[config.mk]
export PLATFORM = ihp-sg13g2
export DESIGN_NAME = multibyte_sub_sequencer
export DESIGN_NICKNAME = d
export VERILOG_FILES = /design/src/rtl/multibyte_sub_sequencer.sv
export SDC_FILE = /design/constraint.sdc
export NUM_CORES = 1
export LEC_CHECK = 0
export BUFFER_PORTS_ARGS = -buffer_cell sg13g2_buf_4
export CAP_MARGIN = 10
export CORE_MARGIN = 25
export CORE_UTILIZATION = 50
export CTS_CLUSTER_SIZE = 4
export DETAILED_ROUTE_END_ITERATION = 10
export GPL_TIMING_DRIVEN = 0
export PLACE_DENSITY = 0.78
export SLEW_MARGIN = 10
export SYNTH_ARGS = -nofsm -noshare
export SYNTH_HDL_FRONTEND = slang
export SYNTH_SLANG_ARGS = --single-unit
[constraint.sdc]
create_clock -name clk -period 1 [get_ports clk]
set_clock_uncertainty 0.15 [all_clocks]
set_input_delay 0.1 -clock clk [delete_from_list [all_inputs] [get_ports clk]]
set_output_delay 0.1 -clock clk [all_outputs]
set_load 0.01 [all_outputs]
[src/rtl/multibyte_sub_sequencer.sv]
// multibyte_sub_sequencer
//
// Runs a NUM_BYTES-wide subtraction by driving an external byte-wide
// borrow-chain subtractor. The operands are issued one byte at a time, LSB
// byte first. Each byte's borrow-out is fed back as the next byte's
// borrow-in. The full difference is assembled here, and the final borrow is
// reported at completion.
//
// Optional feature: define SUB_TIMEOUT_EN to bound each wait for sub_done to
// TIMEOUT_CYCLES. When the bound expires, the operation ends with done=1,
// error=1 and borrow_out=0, and diff keeps only the bytes already received.
// Without the macro, WAIT has no limit and error is tied to 0.
//
// Ports:
//   clk, reset        single rising-edge clock, synchronous active-high reset
//   start             operation request, sampled only while idle
//   a, b, borrow_in   minuend, subtrahend, borrow into byte 0
//   busy              high while bytes are being issued or awaited
//   done              one-cycle completion pulse
//   diff, borrow_out  assembled a-b-borrow_in and borrow out of the top byte
//   error             timeout flag (SUB_TIMEOUT_EN only)
//   sub_a, sub_b      byte operands to the subtractor, held until sub_done
//   sub_borrow_in     borrow into the current byte
//   sub_start         one-cycle issue pulse to the subtractor
//   sub_diff          byte result from the subtractor
//   sub_borrow_out    byte borrow result from the subtractor
//   sub_done          byte result valid (single-cycle pulse)
module multibyte_sub_sequencer #(
    parameter int DATA_WIDTH     = 8,
    parameter int NUM_BYTES      = 4,
    parameter int TIMEOUT_CYCLES = 16
) (
    input  logic                            clk,
    input  logic                            reset,
    input  logic                            start,
    input  logic [NUM_BYTES*DATA_WIDTH-1:0] a,
    input  logic [NUM_BYTES*DATA_WIDTH-1:0] b,
    input  logic                            borrow_in,
    output logic                            busy,
    output logic                            done,
    output logic [NUM_BYTES*DATA_WIDTH-1:0] diff,
    output logic                            borrow_out,
    output logic                            error,
    output logic [DATA_WIDTH-1:0]           sub_a,
    output logic [DATA_WIDTH-1:0]           sub_b,
    output logic                            sub_borrow_in,
    output logic                            sub_start,
    input  logic [DATA_WIDTH-1:0]           sub_diff,
    input  logic                            sub_borrow_out,
    input  logic                            sub_done
);

    typedef enum logic [1:0] {IDLE, ISSUE, WAIT, FIN} state_t;
    typedef logic [NUM_BYTES-1:0][DATA_WIDTH-1:0] word_t;

    localparam int IDX_W = (NUM_BYTES > 1) ? $clog2(NUM_BYTES) : 1;
    localparam logic [IDX_W-1:0] LAST_IDX = IDX_W'(NUM_BYTES - 1);

    state_t                state_q, state_d;
    logic [IDX_W-1:0]      idx_q, idx_d, idx_nxt;
    word_t                 a_q, a_d, b_q, b_d, diff_q, diff_d;
    logic                  bout_q, bout_d;
    logic                  done_q, done_d;
    logic [DATA_WIDTH-1:0] sub_a_q, sub_a_d, sub_b_q, sub_b_d;
    logic                  sub_bin_q, sub_bin_d;
    logic                  sub_start_q, sub_start_d;
`ifdef SUB_TIMEOUT_EN
    localparam int CNT_W = $clog2(TIMEOUT_CYCLES + 1);
    localparam logic [CNT_W-1:0] WAIT_LAST = CNT_W'(TIMEOUT_CYCLES - 1);
    logic [CNT_W-1:0]      wcnt_q, wcnt_d;
    logic                  err_q, err_d;
`endif

    always_ff @(posedge clk) begin
        if (reset) begin
            state_q     <= IDLE;
            idx_q       <= '0;
            a_q         <= '0;
            b_q         <= '0;
            diff_q      <= '0;
            bout_q      <= 1'b0;
            done_q      <= 1'b0;
            sub_a_q     <= '0;
            sub_b_q     <= '0;
            sub_bin_q   <= 1'b0;
            sub_start_q <= 1'b0;
`ifdef SUB_TIMEOUT_EN
            wcnt_q      <= '0;
            err_q       <= 1'b0;
`endif
        end else begin
            state_q     <= state_d;
            idx_q       <= idx_d;
            a_q         <= a_d;
            b_q         <= b_d;
            diff_q      <= diff_d;
            bout_q      <= bout_d;
            done_q      <= done_d;
            sub_a_q     <= sub_a_d;
            sub_b_q     <= sub_b_d;
            sub_bin_q   <= sub_bin_d;
            sub_start_q <= sub_start_d;
`ifdef SUB_TIMEOUT_EN
            wcnt_q      <= wcnt_d;
            err_q       <= err_d;
`endif
        end
    end

    // The subtractor-facing byte registers are loaded on the edge that enters
    // ISSUE. As a result, sub_start and its operands appear together in the
    // ISSUE cycle and stay put for the whole WAIT. The running borrow lives
    // in sub_bin_q.
    always_comb begin
        state_d     = state_q;
        idx_d       = idx_q;
        idx_nxt     = idx_q + 1'b1;
        a_d         = a_q;
        b_d         = b_q;
        diff_d      = diff_q;
        bout_d      = bout_q;
        done_d      = 1'b0;
        sub_a_d     = sub_a_q;
        sub_b_d     = sub_b_q;
        sub_bin_d   = sub_bin_q;
        sub_start_d = 1'b0;
`ifdef SUB_TIMEOUT_EN
        wcnt_d      = wcnt_q;
        err_d       = err_q;
`endif
        case (state_q)
            IDLE: begin
                if (start) begin
                    a_d         = a;
                    b_d         = b;
                    idx_d       = '0;
                    sub_a_d     = a[DATA_WIDTH-1:0];
                    sub_b_d     = b[DATA_WIDTH-1:0];
                    sub_bin_d   = borrow_in;
                    sub_start_d = 1'b1;
                    state_d     = ISSUE;
`ifdef SUB_TIMEOUT_EN
                    err_d       = 1'b0;
`endif
                end
            end
            ISSUE: begin
                state_d = WAIT;
`ifdef SUB_TIMEOUT_EN
                wcnt_d  = '0;
`endif
            end
            WAIT: begin
                if (sub_done) begin
                    diff_d[idx_q] = sub_diff;
                    if (idx_q == LAST_IDX) begin
                        bout_d  = sub_borrow_out;
                        done_d  = 1'b1;
                        state_d = FIN;
                    end else begin
                        idx_d       = idx_nxt;
                        sub_a_d     = a_q[idx_nxt];
                        sub_b_d     = b_q[idx_nxt];
                        sub_bin_d   = sub_borrow_out;
                        sub_start_d = 1'b1;
                        state_d     = ISSUE;
                    end
                end
`ifdef SUB_TIMEOUT_EN
                // A sub_done in the limit cycle takes priority over the timeout.
                else if (wcnt_q == WAIT_LAST) begin
                    bout_d  = 1'b0;
                    err_d   = 1'b1;
                    done_d  = 1'b1;
                    state_d = FIN;
                end else begin
                    wcnt_d = wcnt_q + 1'b1;
                end
`endif
            end
            FIN: begin
                state_d = IDLE;
            end
            default: begin
                state_d = IDLE;
            end
        endcase
    end

    assign busy          = (state_q == ISSUE) || (state_q == WAIT);
    assign done          = done_q;
    assign diff          = diff_q;
    assign borrow_out    = bout_q;
    assign sub_a         = sub_a_q;
    assign sub_b         = sub_b_q;
    assign sub_borrow_in = sub_bin_q;
    assign sub_start     = sub_start_q;
`ifdef SUB_TIMEOUT_EN
    assign error         = err_q;
`else
    assign error         = 1'b0;
`endif

endmodule
==> metrics.txt, run 1 <==
# TYPE chip_impl_metric gauge
chip_impl_info{name="outcome",value="stopped before the end"} 1
chip_impl_info{name="stop_stage",value="5_1_grt"} 1
chip_impl_info{name="toolErrorMsg",value="[ERROR DPL-0038] Utilization greater than 100%, impossible to legalize"} 1
chip_impl_info{name="timing.grt.repair.worst_endpoint",value="diff[6]$_SDFFE_PP0P_/D"} 1
chip_impl_metric{name="yosysWarningCount",unit=""} 1
chip_impl_metric{name="synthDistinctLibCells",unit=""} 28
chip_impl_metric{name="grt_start_max_net_pins",unit=""} 17
chip_impl_metric{name="fp.dieW",unit="um"} 195.6
chip_impl_metric{name="place_inst",unit=""} 914
chip_impl_metric{name="htreeDepth",unit=""} 5
chip_impl_info{name="timing.repair.worst_endpoint_type",value="register input"} 1
chip_impl_metric{name="cts.path.max_buffers",unit=""} 3
chip_impl_metric{name="io_buffer_count",unit=""} 129
chip_impl_metric{name="io_pins",unit=""} 132
chip_impl_metric{name="post_synth_inst_count",unit=""} 619
chip_impl_metric{name="tritoncts_num_sinks",unit=""} 120
chip_impl_metric{name="synth.yosys.seq_area_share",unit="%"} 55.49
chip_impl_info{name="clock_tree_root_buffer_cell",value="sg13g2_buf_8"} 1
chip_impl_metric{name="hpwlAfterDp",unit="um"} 22000
chip_impl_metric{name="fp.dieH",unit="um"} 195.6
chip_impl_metric{name="initial_util",unit="%"} 50.88
chip_impl_metric{name="ff_latch_count_synth",unit=""} 120
chip_impl_metric{name="gp_routability_congestion",unit=""} 0.5073
chip_impl_metric{name="rows",unit=""} 38
chip_impl_metric{name="syn-cell-area",unit="mm^2"} 0.01059
chip_impl_metric{name="cts_made_buffers",unit=""} 49
chip_impl_metric{name="syn-mean-instance-area",unit="um^2"} 17.12
## kinds of logic after synthesis
kind of cell / share of synthesized area (%)
other cells: 0.1370
xor+xnor: 0.1370
buf+inv: 5.532
simple gates: 20.74
flops: 55.49
mux: 5.480
compound gates: 12.48
## synthesized netlist by cell type, drive strengths merged
library cell    n  area (um^2)
buf            51        575.2
mux2           32        580.6
nor4           17        185.1
nor3           19        194.1
a22oi           1        10.85
o21ai          19        172.4
a21oi         102        936.2
nor2           24        188.7
inv             2        10.89
and2            1        9.072
xor2            1        14.52
tiehi           1        7.258
or2             3        27.22
nand2         181         1314
nand3b          3        38.10
a21o           16        203.2
nor2b           2        18.14
nand2b         22        210.5
and3            1        12.70
dfrbpq        120         5879
tielo           1        7.258
## through the flow
stage / TNS, ns / cell area, um^2 / utilization, % / setup WS [ns]
CTS: -30.88 / 20130 / 96.70 / -0.3484
detailed placement: -67.40 / 14220 / 68.29 / -0.8599
global placement: -16.86 / 13880 / 66.65 / -0.3148
floorplan: -1.915 / 12010 / - / -0.06091
## repair_timing
item	CTS
pin swaps	108
resized for setup	369
setup endpoints to repair	121
hold buffers	78
hold endpoints to repair	118
setup buffers	64
==> run 2: changes to the inputs <==
--- a/config.mk
+++ b/config.mk
@@ -8,11 +8,10 @@
 export BUFFER_PORTS_ARGS = -buffer_cell sg13g2_buf_4
 export CAP_MARGIN = 10
 export CORE_MARGIN = 25
-export CORE_UTILIZATION = 50
-export CTS_CLUSTER_SIZE = 4
+export CORE_UTILIZATION = 40
 export DETAILED_ROUTE_END_ITERATION = 10
 export GPL_TIMING_DRIVEN = 0
-export PLACE_DENSITY = 0.78
+export PLACE_DENSITY_LB_ADDON = 0.15
 export SLEW_MARGIN = 10
 export SYNTH_ARGS = -nofsm -noshare
 export SYNTH_HDL_FRONTEND = slang
==> constraint.sdc (replaced) <==
create_clock -name clk -period 1.3 [get_ports clk]
set_clock_uncertainty 0.15 [all_clocks]
set_input_delay 0.13 -clock clk [delete_from_list [all_inputs] [get_ports clk]]
set_output_delay 0.13 -clock clk [all_outputs]
set_load 0.01 [all_outputs]
==> metrics.txt, run 2 <==
# TYPE chip_impl_metric gauge
chip_impl_info{name="clock_tree_root_buffer_cell",value="sg13g2_buf_8"} 1
chip_impl_metric{name="diodes",unit=""} 0
chip_impl_info{name="post-synth-top-count-cell",value="sg13g2_nand2_1"} 1
chip_impl_metric{name="gr-total-overflow",unit=""} 0
chip_impl_metric{name="ff_latch_count_synth",unit=""} 120
chip_impl_info{name="synth_top_area_cell",value="sg13g2_dfrbpq_1"} 1
chip_impl_metric{name="syn-cell-area",unit="mm^2"} 0.01059
chip_impl_metric{name="synth.yosys.seq_area_share",unit="%"} 55.49
chip_impl_metric{name="avgRoutedWirePerCell",unit="um"} 28.23
chip_impl_metric{name="cp_data_arrival_time",unit="ns"} 1.38
chip_impl_metric{name="post-route-drc-count",unit=""} 0
chip_impl_metric{name="cts_made_buffers",unit=""} 49
chip_impl_metric{name="ff2ff_setup_slack",unit="ns"} 0.02
chip_impl_info{name="crit_path_cell_trace",value="buf_8, buf_16, nand3b_1, buf_4, buf_8, nor2_1, nor4_2, a21o_1"} 1
chip_impl_info{name="timing.rr.end",value="sub_a[4]"} 1
chip_impl_metric{name="reg2regPathDepth",unit=""} 8
chip_impl_info{name="synth_comb_area_leader",value="simple AND/OR/NAND/NOR gates"} 1
chip_impl_info{name="synth_top_area_cells",value="sg13g2_dfrbpq_1, sg13g2_nand2_1, sg13g2_a21oi_1, sg13g2_mux2_1, sg13g2_buf_8"} 1
chip_impl_info{name="worst_path_most_repeated_cell",value="sg13g2_buf_8"} 1
chip_impl_metric{name="synth-xor-area-share",unit="%"} 0.1370
chip_impl_info{name="criticalPathCategory",value="register to register"} 1
chip_impl_info{name="crit_path_top_delay_cell",value="sg13g2_dfrbpq_2"} 1
chip_impl_metric{name="clkSlewWorstSetupHoldPaths",unit="ns"} 0.02
chip_impl_metric{name="fp.dieW",unit="um"} 212.7
chip_impl_metric{name="post_synth_inst_count",unit=""} 619
chip_impl_metric{name="core_area",unit="mm^2"} 0.02576
chip_impl_metric{name="min_period",unit="ns"} 1.277
chip_impl_metric{name="synth_top_area_share",unit="%"} 55.49
chip_impl_metric{name="maxSlewViolCount",unit=""} 0
chip_impl_metric{name="min_period_over_period",unit="%"} 98.24
chip_impl_metric{name="postRouteAntennaNets",unit=""} 0
chip_impl_info{name="layout.cells.most_common",value="sg13g2_nand2_1"} 1
chip_impl_metric{name="drv_fanout",unit=""} 1
chip_impl_info{name="outcome",value="complete, but fails checks"} 1
chip_impl_metric{name="synthDistinctLibCells",unit=""} 28
chip_impl_metric{name="vias_per_cell",unit=""} 5.378
chip_impl_metric{name="drive_gt1_share",unit="%"} 28.77
chip_impl_metric{name="die_footprint",unit="mm^2"} 0.04526
chip_impl_metric{name="gp_routability_congestion",unit=""} 0.5526
chip_impl_metric{name="grt_start_max_net_pins",unit=""} 17
chip_impl_metric{name="clk-insertion-delay-late",unit="ns"} 0.37
chip_impl_metric{name="power-per-cell-area",unit="mW/mm^2"} 657.9
chip_impl_metric{name="final.setup.worst_slack",unit="ns"} 0.02286
chip_impl_info{name="critical_path.reg2reg.startpoint",value="state_q[1]"} 1
chip_impl_metric{name="grt_pass1_vias",unit=""} 6178
chip_impl_metric{name="setup_viol",unit=""} 0
chip_impl_metric{name="syn-mean-instance-area",unit="um^2"} 17.12
chip_impl_metric{name="cp_max_fo",unit=""} 8
chip_impl_info{name="min_from",value="reset"} 1
chip_impl_metric{name="drtPass1Iterations",unit=""} 4
chip_impl_metric{name="synth_compound_area_share",unit="%"} 12.48
chip_impl_metric{name="detailedRoute.firstIterationViolations",unit=""} 311
chip_impl_info{name="setup.worst_path.start_class",value="register"} 1
chip_impl_metric{name="initial_util",unit="%"} 41.13
chip_impl_metric{name="max-slew-margin-rel",unit="%"} 90.49
chip_impl_metric{name="critical_path_buf_inv_count",unit=""} 4
chip_impl_metric{name="tightestPinTransition",unit="ns"} 0.2384
chip_impl_metric{name="fp.dieH",unit="um"} 212.7
chip_impl_metric{name="synthMuxAreaShare",unit="%"} 5.480
chip_impl_metric{name="cp_slowest_stage_delay",unit="ns"} 0.19
chip_impl_metric{name="final.setup.tns",unit="ns"} 0
chip_impl_info{name="synth.cells.most_frequent",value="sg13g2_nand2_1, sg13g2_dfrbpq_1, sg13g2_a21oi_1"} 1
chip_impl_metric{name="ir_worst_vdd",unit="uV"} 21350
chip_impl_info{name="critical_path.top_delay_family",value="buffers and inverters"} 1
chip_impl_info{name="hold-path-endpoint",value="sub_a[1]"} 1
chip_impl_metric{name="maxCapViolCount",unit=""} 0
chip_impl_metric{name="yosys.area_share.simple",unit="%"} 20.74
chip_impl_metric{name="tritoncts_num_sinks",unit=""} 120
chip_impl_metric{name="grtUsageTotal",unit="%"} 8.932
chip_impl_metric{name="power_leakage",unit="uW"} 0.6851
chip_impl_metric{name="cts.path.max_buffers",unit=""} 3
chip_impl_metric{name="area_growth",unit="%"} 66.57
chip_impl_metric{name="first_pass_grt_wire_length",unit="um"} 45060
chip_impl_metric{name="yosysWarningCount",unit=""} 1
chip_impl_metric{name="fmax",unit="MHz"} 783.0
chip_impl_metric{name="final_hold_viol_count",unit=""} 0
chip_impl_metric{name="totalWireLength",unit="um"} 30120
chip_impl_info{name="tritoncts_clock_tree",value="done"} 1
chip_impl_metric{name="rows",unit=""} 42
chip_impl_info{name="synth_top_flop_cell",value="sg13g2_dfrbpq_1"} 1
chip_impl_metric{name="number_of_antenna_violations_at_the_first_check_in_global_routing",unit=""} 0
chip_impl_metric{name="layout.nets",unit=""} 1139
chip_impl_metric{name="io_buffer_count",unit=""} 129
chip_impl_metric{name="hold-path-cell-count",unit=""} 6
chip_impl_info{name="most-common-layout-cells",value="sg13g2_nand2_1, sg13g2_buf_4, sg13g2_tiehi"} 1
chip_impl_metric{name="io_pins",unit=""} 132
chip_impl_metric{name="htreeDepth",unit=""} 5
chip_impl_info{name="grt_setup_unrepaired",value="yes"} 1
chip_impl_info{name="critical_path.endpoint_type",value="register"} 1
chip_impl_metric{name="hpwlAfterDp",unit="um"} 22630
chip_impl_metric{name="floorplan.tapcells",unit=""} 0
chip_impl_metric{name="worstPathRequired",unit="ns"} 1.40
chip_impl_info{name="violations",value="fanout limit"} 1
chip_impl_metric{name="detailroute.via_count",unit=""} 5738
chip_impl_metric{name="place_ws",unit="ns"} -0.5330
chip_impl_info{name="hold_path_class",value="primary input to register"} 1
-- run 2: cell counts after synthesis --
Identical to the previous run, type by type.
-- run 2: per-stage QoR --
step	power, uW	utilization, %	cell area (um^2)	hold slack [ns]	instances
floorplan	5730	-	11460	0.08552	738
global placement	6073	51.75	13330	0.1367	867
detailed placement	6144	53.08	13670	0.1404	914
CTS	11580	67.14	17290	0.0006283	1061
global route	11950	68.51	17650	0.03826	1067
finish	11610	68.51	17650	0.02615	1067
-- run 2: worst max-delay path by stage --
stage | startpoint | end | slack [ns] | cells past startpoint
6_report | state_q[1] | sub_a[4] | 0.02 | 8
5_1_grt | state_q[0] | busy | -0.03 | 5
4_1_cts | state_q[1] | busy | -0.06 | 6
3_5_place_dp | state_q[1] | diff[1] | -0.53 | 10
3_3_place_gp | idx_q[0] | sub_b[6] | 0.02 | 6
2_1_floorplan | state_q[1] | diff[5] | 0.22 | 7
-- run 2: cell type report --
| class | count | area (um^2) |
|---|---|---|
| inverters | 2 | 10.89 |
| repair buffers | 276 | 4228 |
| tie cells | 121 | 878.2 |
| flip-flops and latches | 120 | 5884 |
| clock inverters | 8 | 43.55 |
| multi-input cells | 444 | 4416 |
| plain buffers | 47 | 682.2 |
| fillers | 1155 | 8110 |
| clock buffers | 49 | 1504 |
-- run 2: kinds of logic (layout without fill, tap and decap cells) --
family | Yosys count | in the layout
other cells | 2 | 121
simple gates | 273 | 273
compound gates | 138 | 138
mux | 32 | 32
buf+inv | 53 | 382
xor+xnor | 1 | 1
flops | 120 | 120
-- run 2: power breakdown --
group	switching, uW	total (uW)	internal, uW
Sequential	62.7	5300	5240
Clock	1500	5160	3660
Combinational	507	1150	646
Total	2070	11600	9540
-- run 2: routing by layer --
layer	wire length, um	track usage [%]	vias to the layer above	part of all wire, %
Metal1	-	-	2946	-
Metal2	16020	22.87	2619	53
Metal3	12490	13.40	173	41
Metal4	1612	0.5332	0	5.4
Metal5	0	0	-	0
-- run 2: worst reg2reg max path, stage delays in order (launching register included) --
cell and delay, ns:
sg13g2_dfrbpq_2 0.19, sg13g2_buf_8 0.08, sg13g2_buf_16 0.07, sg13g2_nand3b_1 0.18
sg13g2_buf_4 0.14, sg13g2_buf_8 0.09, sg13g2_nor2_1 0.09, sg13g2_nor4_2 0.06
sg13g2_a21o_1 0.11
-- run 2: timing repair --
action                     4_1_cts  5_1_grt
setup buffers                   13       12
hold buffers                    78        0
pin swaps                        7       15
setup endpoints to repair      116      107
gates resized for setup        111       54
hold endpoints to repair       118        0
cloned                           0        0
Note: power is estimated with default switching activity, not from simulation.
==> run 3: changes to the inputs <==
==> constraint.sdc (replaced) <==
create_clock -name clk -period 1.05 [get_ports clk]
set_clock_uncertainty 0.15 [all_clocks]
set_input_delay 0.105 -clock clk [delete_from_list [all_inputs] [get_ports clk]]
set_output_delay 0.105 -clock clk [all_outputs]
set_load 0.01 [all_outputs]
==> metrics.txt, run 3 (synthesis results as in run 2) <==
# TYPE chip_impl_metric gauge
chip_impl_info{name="critical_path.top_delay_family",value="buffers and inverters"} 1
chip_impl_metric{name="maxCapViolCount",unit=""} 0
chip_impl_metric{name="max-slew-margin-rel",unit="%"} 86.42
chip_impl_metric{name="postRouteAntennaNets",unit=""} 0
chip_impl_metric{name="post-route-cell-area",unit="mm^2"} 0.02023
chip_impl_metric{name="min_period",unit="ns"} 1.408
chip_impl_metric{name="detailed_place.area",unit="mm^2"} 0.01370
chip_impl_metric{name="fp.dieW",unit="um"} 212.7
chip_impl_metric{name="place_inst",unit=""} 914
chip_impl_info{name="critical_path.reg2reg.startpoint",value="state_q[1]"} 1
chip_impl_metric{name="initial_util",unit="%"} 41.13
chip_impl_info{name="outcome",value="complete, but fails checks"} 1
chip_impl_metric{name="metal3_length",unit="um"} 15160
chip_impl_metric{name="tritoncts_num_sinks",unit=""} 120
chip_impl_info{name="crit_path_top_delay_cell",value="sg13g2_nor3_1"} 1
chip_impl_metric{name="final.setup.tns",unit="ns"} -30.18
chip_impl_metric{name="cts.path.max_buffers",unit=""} 3
chip_impl_metric{name="fmax",unit="MHz"} 710.2
chip_impl_metric{name="detailroute.via_count",unit=""} 6659
chip_impl_metric{name="ff2ff_setup_slack",unit="ns"} -0.36
chip_impl_info{name="tritoncts_clock_tree",value="done"} 1
chip_impl_metric{name="gp_routability_congestion",unit=""} 0.5446
chip_impl_metric{name="rows",unit=""} 42
chip_impl_metric{name="avgRoutedWirePerCell",unit="um"} 35.49
chip_impl_metric{name="critical_path_buf_inv_count",unit=""} 5
chip_impl_metric{name="power_leakage",unit="uW"} 0.6103
chip_impl_metric{name="cp_max_fo",unit=""} 7
chip_impl_info{name="setup.worst_path.start_class",value="register"} 1
chip_impl_metric{name="min_period_over_period",unit="%"} 134.1
chip_impl_metric{name="final.setup.worst_slack",unit="ns"} -0.3580
chip_impl_metric{name="place_ws",unit="ns"} -0.7926
chip_impl_metric{name="drive_gt1_share",unit="%"} 48.42
chip_impl_info{name="crit_path_cell_trace",value="buf_8, buf_16, nand2b_2, buf_1, buf_1, buf_1, nor3_1, nor4_2, a21o_1"} 1
chip_impl_metric{name="finish.utilization",unit="%"} 78.55
chip_impl_info{name="worst_path_most_repeated_cell",value="sg13g2_buf_1"} 1
chip_impl_metric{name="die_footprint",unit="mm^2"} 0.04526
chip_impl_metric{name="hold-path-cell-count",unit=""} 6
chip_impl_metric{name="floorplan.tapcells",unit=""} 0
chip_impl_metric{name="fp.dieH",unit="um"} 212.7
chip_impl_metric{name="hpwlAfterDp",unit="um"} 22390
chip_impl_info{name="hold_path_class",value="primary input to register"} 1
chip_impl_metric{name="layout.cells.non_filler",unit=""} 1109
chip_impl_metric{name="setup_viol",unit=""} 120
chip_impl_info{name="grt_setup_unrepaired",value="yes"} 1
chip_impl_metric{name="cp.depth",unit=""} 9
chip_impl_info{name="crit_start",value="state_q[1]"} 1
chip_impl_metric{name="clk-insertion-delay-late",unit="ns"} 0.38
chip_impl_info{name="timing.rr.end",value="sub_b[0]"} 1
chip_impl_info{name="cp-endpoint",value="sub_b[0]"} 1
chip_impl_info{name="violations",value="fanout limit, setup timing"} 1
chip_impl_metric{name="wl_metal4",unit="um"} 3605
chip_impl_metric{name="io_buffer_count",unit=""} 129
chip_impl_metric{name="ir_worst_vdd",unit="uV"} 34160
chip_impl_info{name="critical_path.endpoint_type",value="register"} 1
chip_impl_metric{name="maxSlewViolCount",unit=""} 0
chip_impl_metric{name="totalWireLength",unit="um"} 39360
chip_impl_metric{name="core_area",unit="mm^2"} 0.02576
chip_impl_metric{name="post-route-drc-count",unit=""} 0
chip_impl_info{name="most-common-layout-cells",value="sg13g2_nand2_2, sg13g2_buf_4, sg13g2_tiehi"} 1
chip_impl_metric{name="worstPathRequired",unit="ns"} 1.16
chip_impl_metric{name="io_pins",unit=""} 132
chip_impl_info{name="criticalPathCategory",value="register to register"} 1
chip_impl_metric{name="grt_pass1_vias",unit=""} 6666
chip_impl_metric{name="power-per-cell-area",unit="mW/mm^2"} 754.9
chip_impl_metric{name="cp_data_arrival_time",unit="ns"} 1.52
chip_impl_metric{name="diodes",unit=""} 0
chip_impl_metric{name="tightestPinTransition",unit="ns"} 0.3404
chip_impl_metric{name="vias_per_cell",unit=""} 6.005
chip_impl_info{name="clock_tree_root_buffer_cell",value="sg13g2_buf_8"} 1
chip_impl_metric{name="first_pass_grt_wire_length",unit="um"} 52740
chip_impl_metric{name="gr-total-overflow",unit=""} 0
chip_impl_metric{name="drtPass1Iterations",unit=""} 5
chip_impl_metric{name="grtUsageTotal",unit="%"} 10.56
chip_impl_metric{name="route.layer.metal2.wl",unit="um"} 20530
chip_impl_metric{name="htreeDepth",unit=""} 5
chip_impl_info{name="layout.cells.most_common",value="sg13g2_nand2_2"} 1
chip_impl_metric{name="cp_slowest_stage_delay",unit="ns"} 0.22
chip_impl_metric{name="number_of_antenna_violations_at_the_first_check_in_global_routing",unit=""} 0
chip_impl_metric{name="grt_start_max_net_pins",unit=""} 17
chip_impl_metric{name="drv_fanout",unit=""} 1
chip_impl_metric{name="cts_made_buffers",unit=""} 49
chip_impl_metric{name="final_hold_viol_count",unit=""} 0
chip_impl_metric{name="area_growth",unit="%"} 90.97
chip_impl_metric{name="reg2regPathDepth",unit=""} 9
chip_impl_metric{name="detailedRoute.firstIterationViolations",unit=""} 588
chip_impl_metric{name="clkSlewWorstSetupHoldPaths",unit="ns"} 0.03
chip_impl_metric{name="layout.nets",unit=""} 1181
-- run 3: cell count changes in the layout (fill, tap and decap cells not counted), moves of 6 or more --
| cell | delta |
|---|---|
| sg13g2_nand2_1 | -124 |
| sg13g2_nand2_2 | +124 |
| sg13g2_a21oi_1 | -73 |
| sg13g2_a21oi_2 | +73 |
| sg13g2_buf_16 | +35 |
| sg13g2_buf_1 | +15 |
| sg13g2_buf_4 | -12 |
| sg13g2_buf_8 | +9 |
| sg13g2_buf_2 | -6 |
-- run 3: metrics by stage --
stage	total power [uW]	hold slack [ns]
floorplan	7098	0.06052
global placement	7528	0.1281
detailed placement	7613	0.1305
CTS	14860	-0.05417
global route	15620	0.02752
finish	15270	0.03125
-- run 3: timing repair --
action                                 CTS  global route
hold buffers                            79             0
pin swaps                              115            59
endpoints found under the hold margin  118             0
setup buffers                           51            18
setup endpoints to repair              121           121
resized for setup                      357           111
-- run 3: routing by layer --
layer | vias to the layer above | part of all wire [%] | global-route usage [%]
Metal2 | 3201 | 52 | 28.00
Metal3 | 420 | 39 | 15.03
Metal1 | 3029 | - | -
Metal4 | 9 | 9.2 | 0.6979
Metal5 | - | 0.17 | 0
-- run 3: report_power, final --
group          internal, uW  switching (uW)
combinational          1250             920
clock                  4540            1970
sequential             6480             113
total                 12300            3000
-- run 3: worst min-delay path, cell delays in order --
cell and delay (ns):
sg13g2_buf_4 0.07, sg13g2_nand2b_1 0.06, sg13g2_buf_2 0.09, sg13g2_buf_1 0.06
sg13g2_buf_1 0.07, sg13g2_a21oi_2 0.06
-- run 3: how the worst min path moves through the flow --
stage,start,to,slack [ns]
2_1_floorplan,b[18],b_q[18],0.06
3_3_place_gp,a[29],a_q[29],0.13
3_5_place_dp,a[30],a_q[30],0.13
4_1_cts,start,state_q[0],-0.05
5_1_grt,reset,sub_b[3],0.03
6_report,start,state_q[0],0.03
-- run 3: cell type report --
class                      count  area [um^2]
multi-input combinational    444         5303
fill                         863         5525
timing repair buffer         322         5670
buffer                        43        936.2
sequential                   120         5884
clock buffer                  49         1504
inverter                       2        12.70
tie                          121        878.2
clock inverter                 8        43.55
==> run 4: changes to the inputs <==
--- a/config.mk
+++ b/config.mk
@@ -8,7 +8,7 @@
 export BUFFER_PORTS_ARGS = -buffer_cell sg13g2_buf_4
 export CAP_MARGIN = 10
 export CORE_MARGIN = 25
-export CORE_UTILIZATION = 40
+export CORE_UTILIZATION = 50
 export DETAILED_ROUTE_END_ITERATION = 10
 export GPL_TIMING_DRIVEN = 0
 export PLACE_DENSITY_LB_ADDON = 0.15
==> metrics.txt, run 4 <==
# TYPE chip_impl_metric gauge
chip_impl_metric{name="cts.path.max_buffers",unit=""} 3
chip_impl_info{name="clock_tree_root_buffer_cell",value="sg13g2_buf_8"} 1
chip_impl_info{name="post-synth-top-count-cell",value="sg13g2_nand2_1"} 1
chip_impl_metric{name="io_buffer_count",unit=""} 129
chip_impl_info{name="stop_stage",value="5_1_grt"} 1
chip_impl_metric{name="synth_top_area_share",unit="%"} 55.49
chip_impl_info{name="synth_top_flop_cell",value="sg13g2_dfrbpq_1"} 1
chip_impl_metric{name="synth.yosys.seq_area_share",unit="%"} 55.49
chip_impl_metric{name="cts_made_buffers",unit=""} 49
chip_impl_metric{name="gp_routability_congestion",unit=""} 0.5280
chip_impl_metric{name="syn-mean-instance-area",unit="um^2"} 17.12
chip_impl_info{name="toolErrorMsg",value="[ERROR DPL-0038] Utilization greater than 100%, impossible to legalize"} 1
chip_impl_metric{name="rows",unit=""} 38
chip_impl_info{name="outcome",value="stopped before the end"} 1
chip_impl_info{name="synth_top_area_cell",value="sg13g2_dfrbpq_1"} 1
chip_impl_info{name="synth.cells.most_frequent",value="sg13g2_nand2_1, sg13g2_dfrbpq_1, sg13g2_a21oi_1"} 1
chip_impl_metric{name="fp.dieW",unit="um"} 195.6
chip_impl_metric{name="synthDistinctLibCells",unit=""} 28
chip_impl_metric{name="hpwlAfterDp",unit="um"} 21360
chip_impl_metric{name="syn-cell-area",unit="mm^2"} 0.01059
chip_impl_metric{name="ff_latch_count_synth",unit=""} 120
chip_impl_metric{name="tritoncts_num_sinks",unit=""} 120
chip_impl_metric{name="post_synth_inst_count",unit=""} 619
chip_impl_metric{name="place_ws",unit="ns"} -0.7473
chip_impl_metric{name="yosysWarningCount",unit=""} 1
chip_impl_metric{name="fp.dieH",unit="um"} 195.6
chip_impl_metric{name="io_pins",unit=""} 132
chip_impl_info{name="timing.repair.worst_endpoint_type",value="top-level output"} 1
chip_impl_info{name="timing.grt.repair.worst_endpoint",value="busy"} 1
chip_impl_metric{name="grt_start_max_net_pins",unit=""} 17
chip_impl_metric{name="initial_util",unit="%"} 50.88
chip_impl_info{name="synth_top_area_cells",value="sg13g2_dfrbpq_1, sg13g2_nand2_1, sg13g2_a21oi_1, sg13g2_mux2_1, sg13g2_buf_8"} 1
chip_impl_metric{name="htreeDepth",unit=""} 5
run 4: cell counts after synthesis:
Identical to the previous run, type by type.
run 4: what timing repair did:
item	4_1_cts
hold buffers	79
gates cloned	0
gates resized for setup	440
setup buffers	61
pin swaps	152
hold endpoints to repair	117
endpoints found under the setup margin	121
run 4: metrics by stage:
stage / cell area (um^2) / std cells
floorplan: 11490 / 738
global placement: 13360 / 867
detailed placement: 13700 / 914
CTS: 19950 / 1104
run 4: cells by family after synthesis:
family	count (synthesis)	synth area share, %
AND/OR/NAND/NOR	273	20.74
AO/OA/AOI/OAI	138	12.48
flip-flops	120	55.49
buffers and inverters	53	5.532
multiplexers	32	5.480
other	2	0.1370
XOR/XNOR	1	0.1370
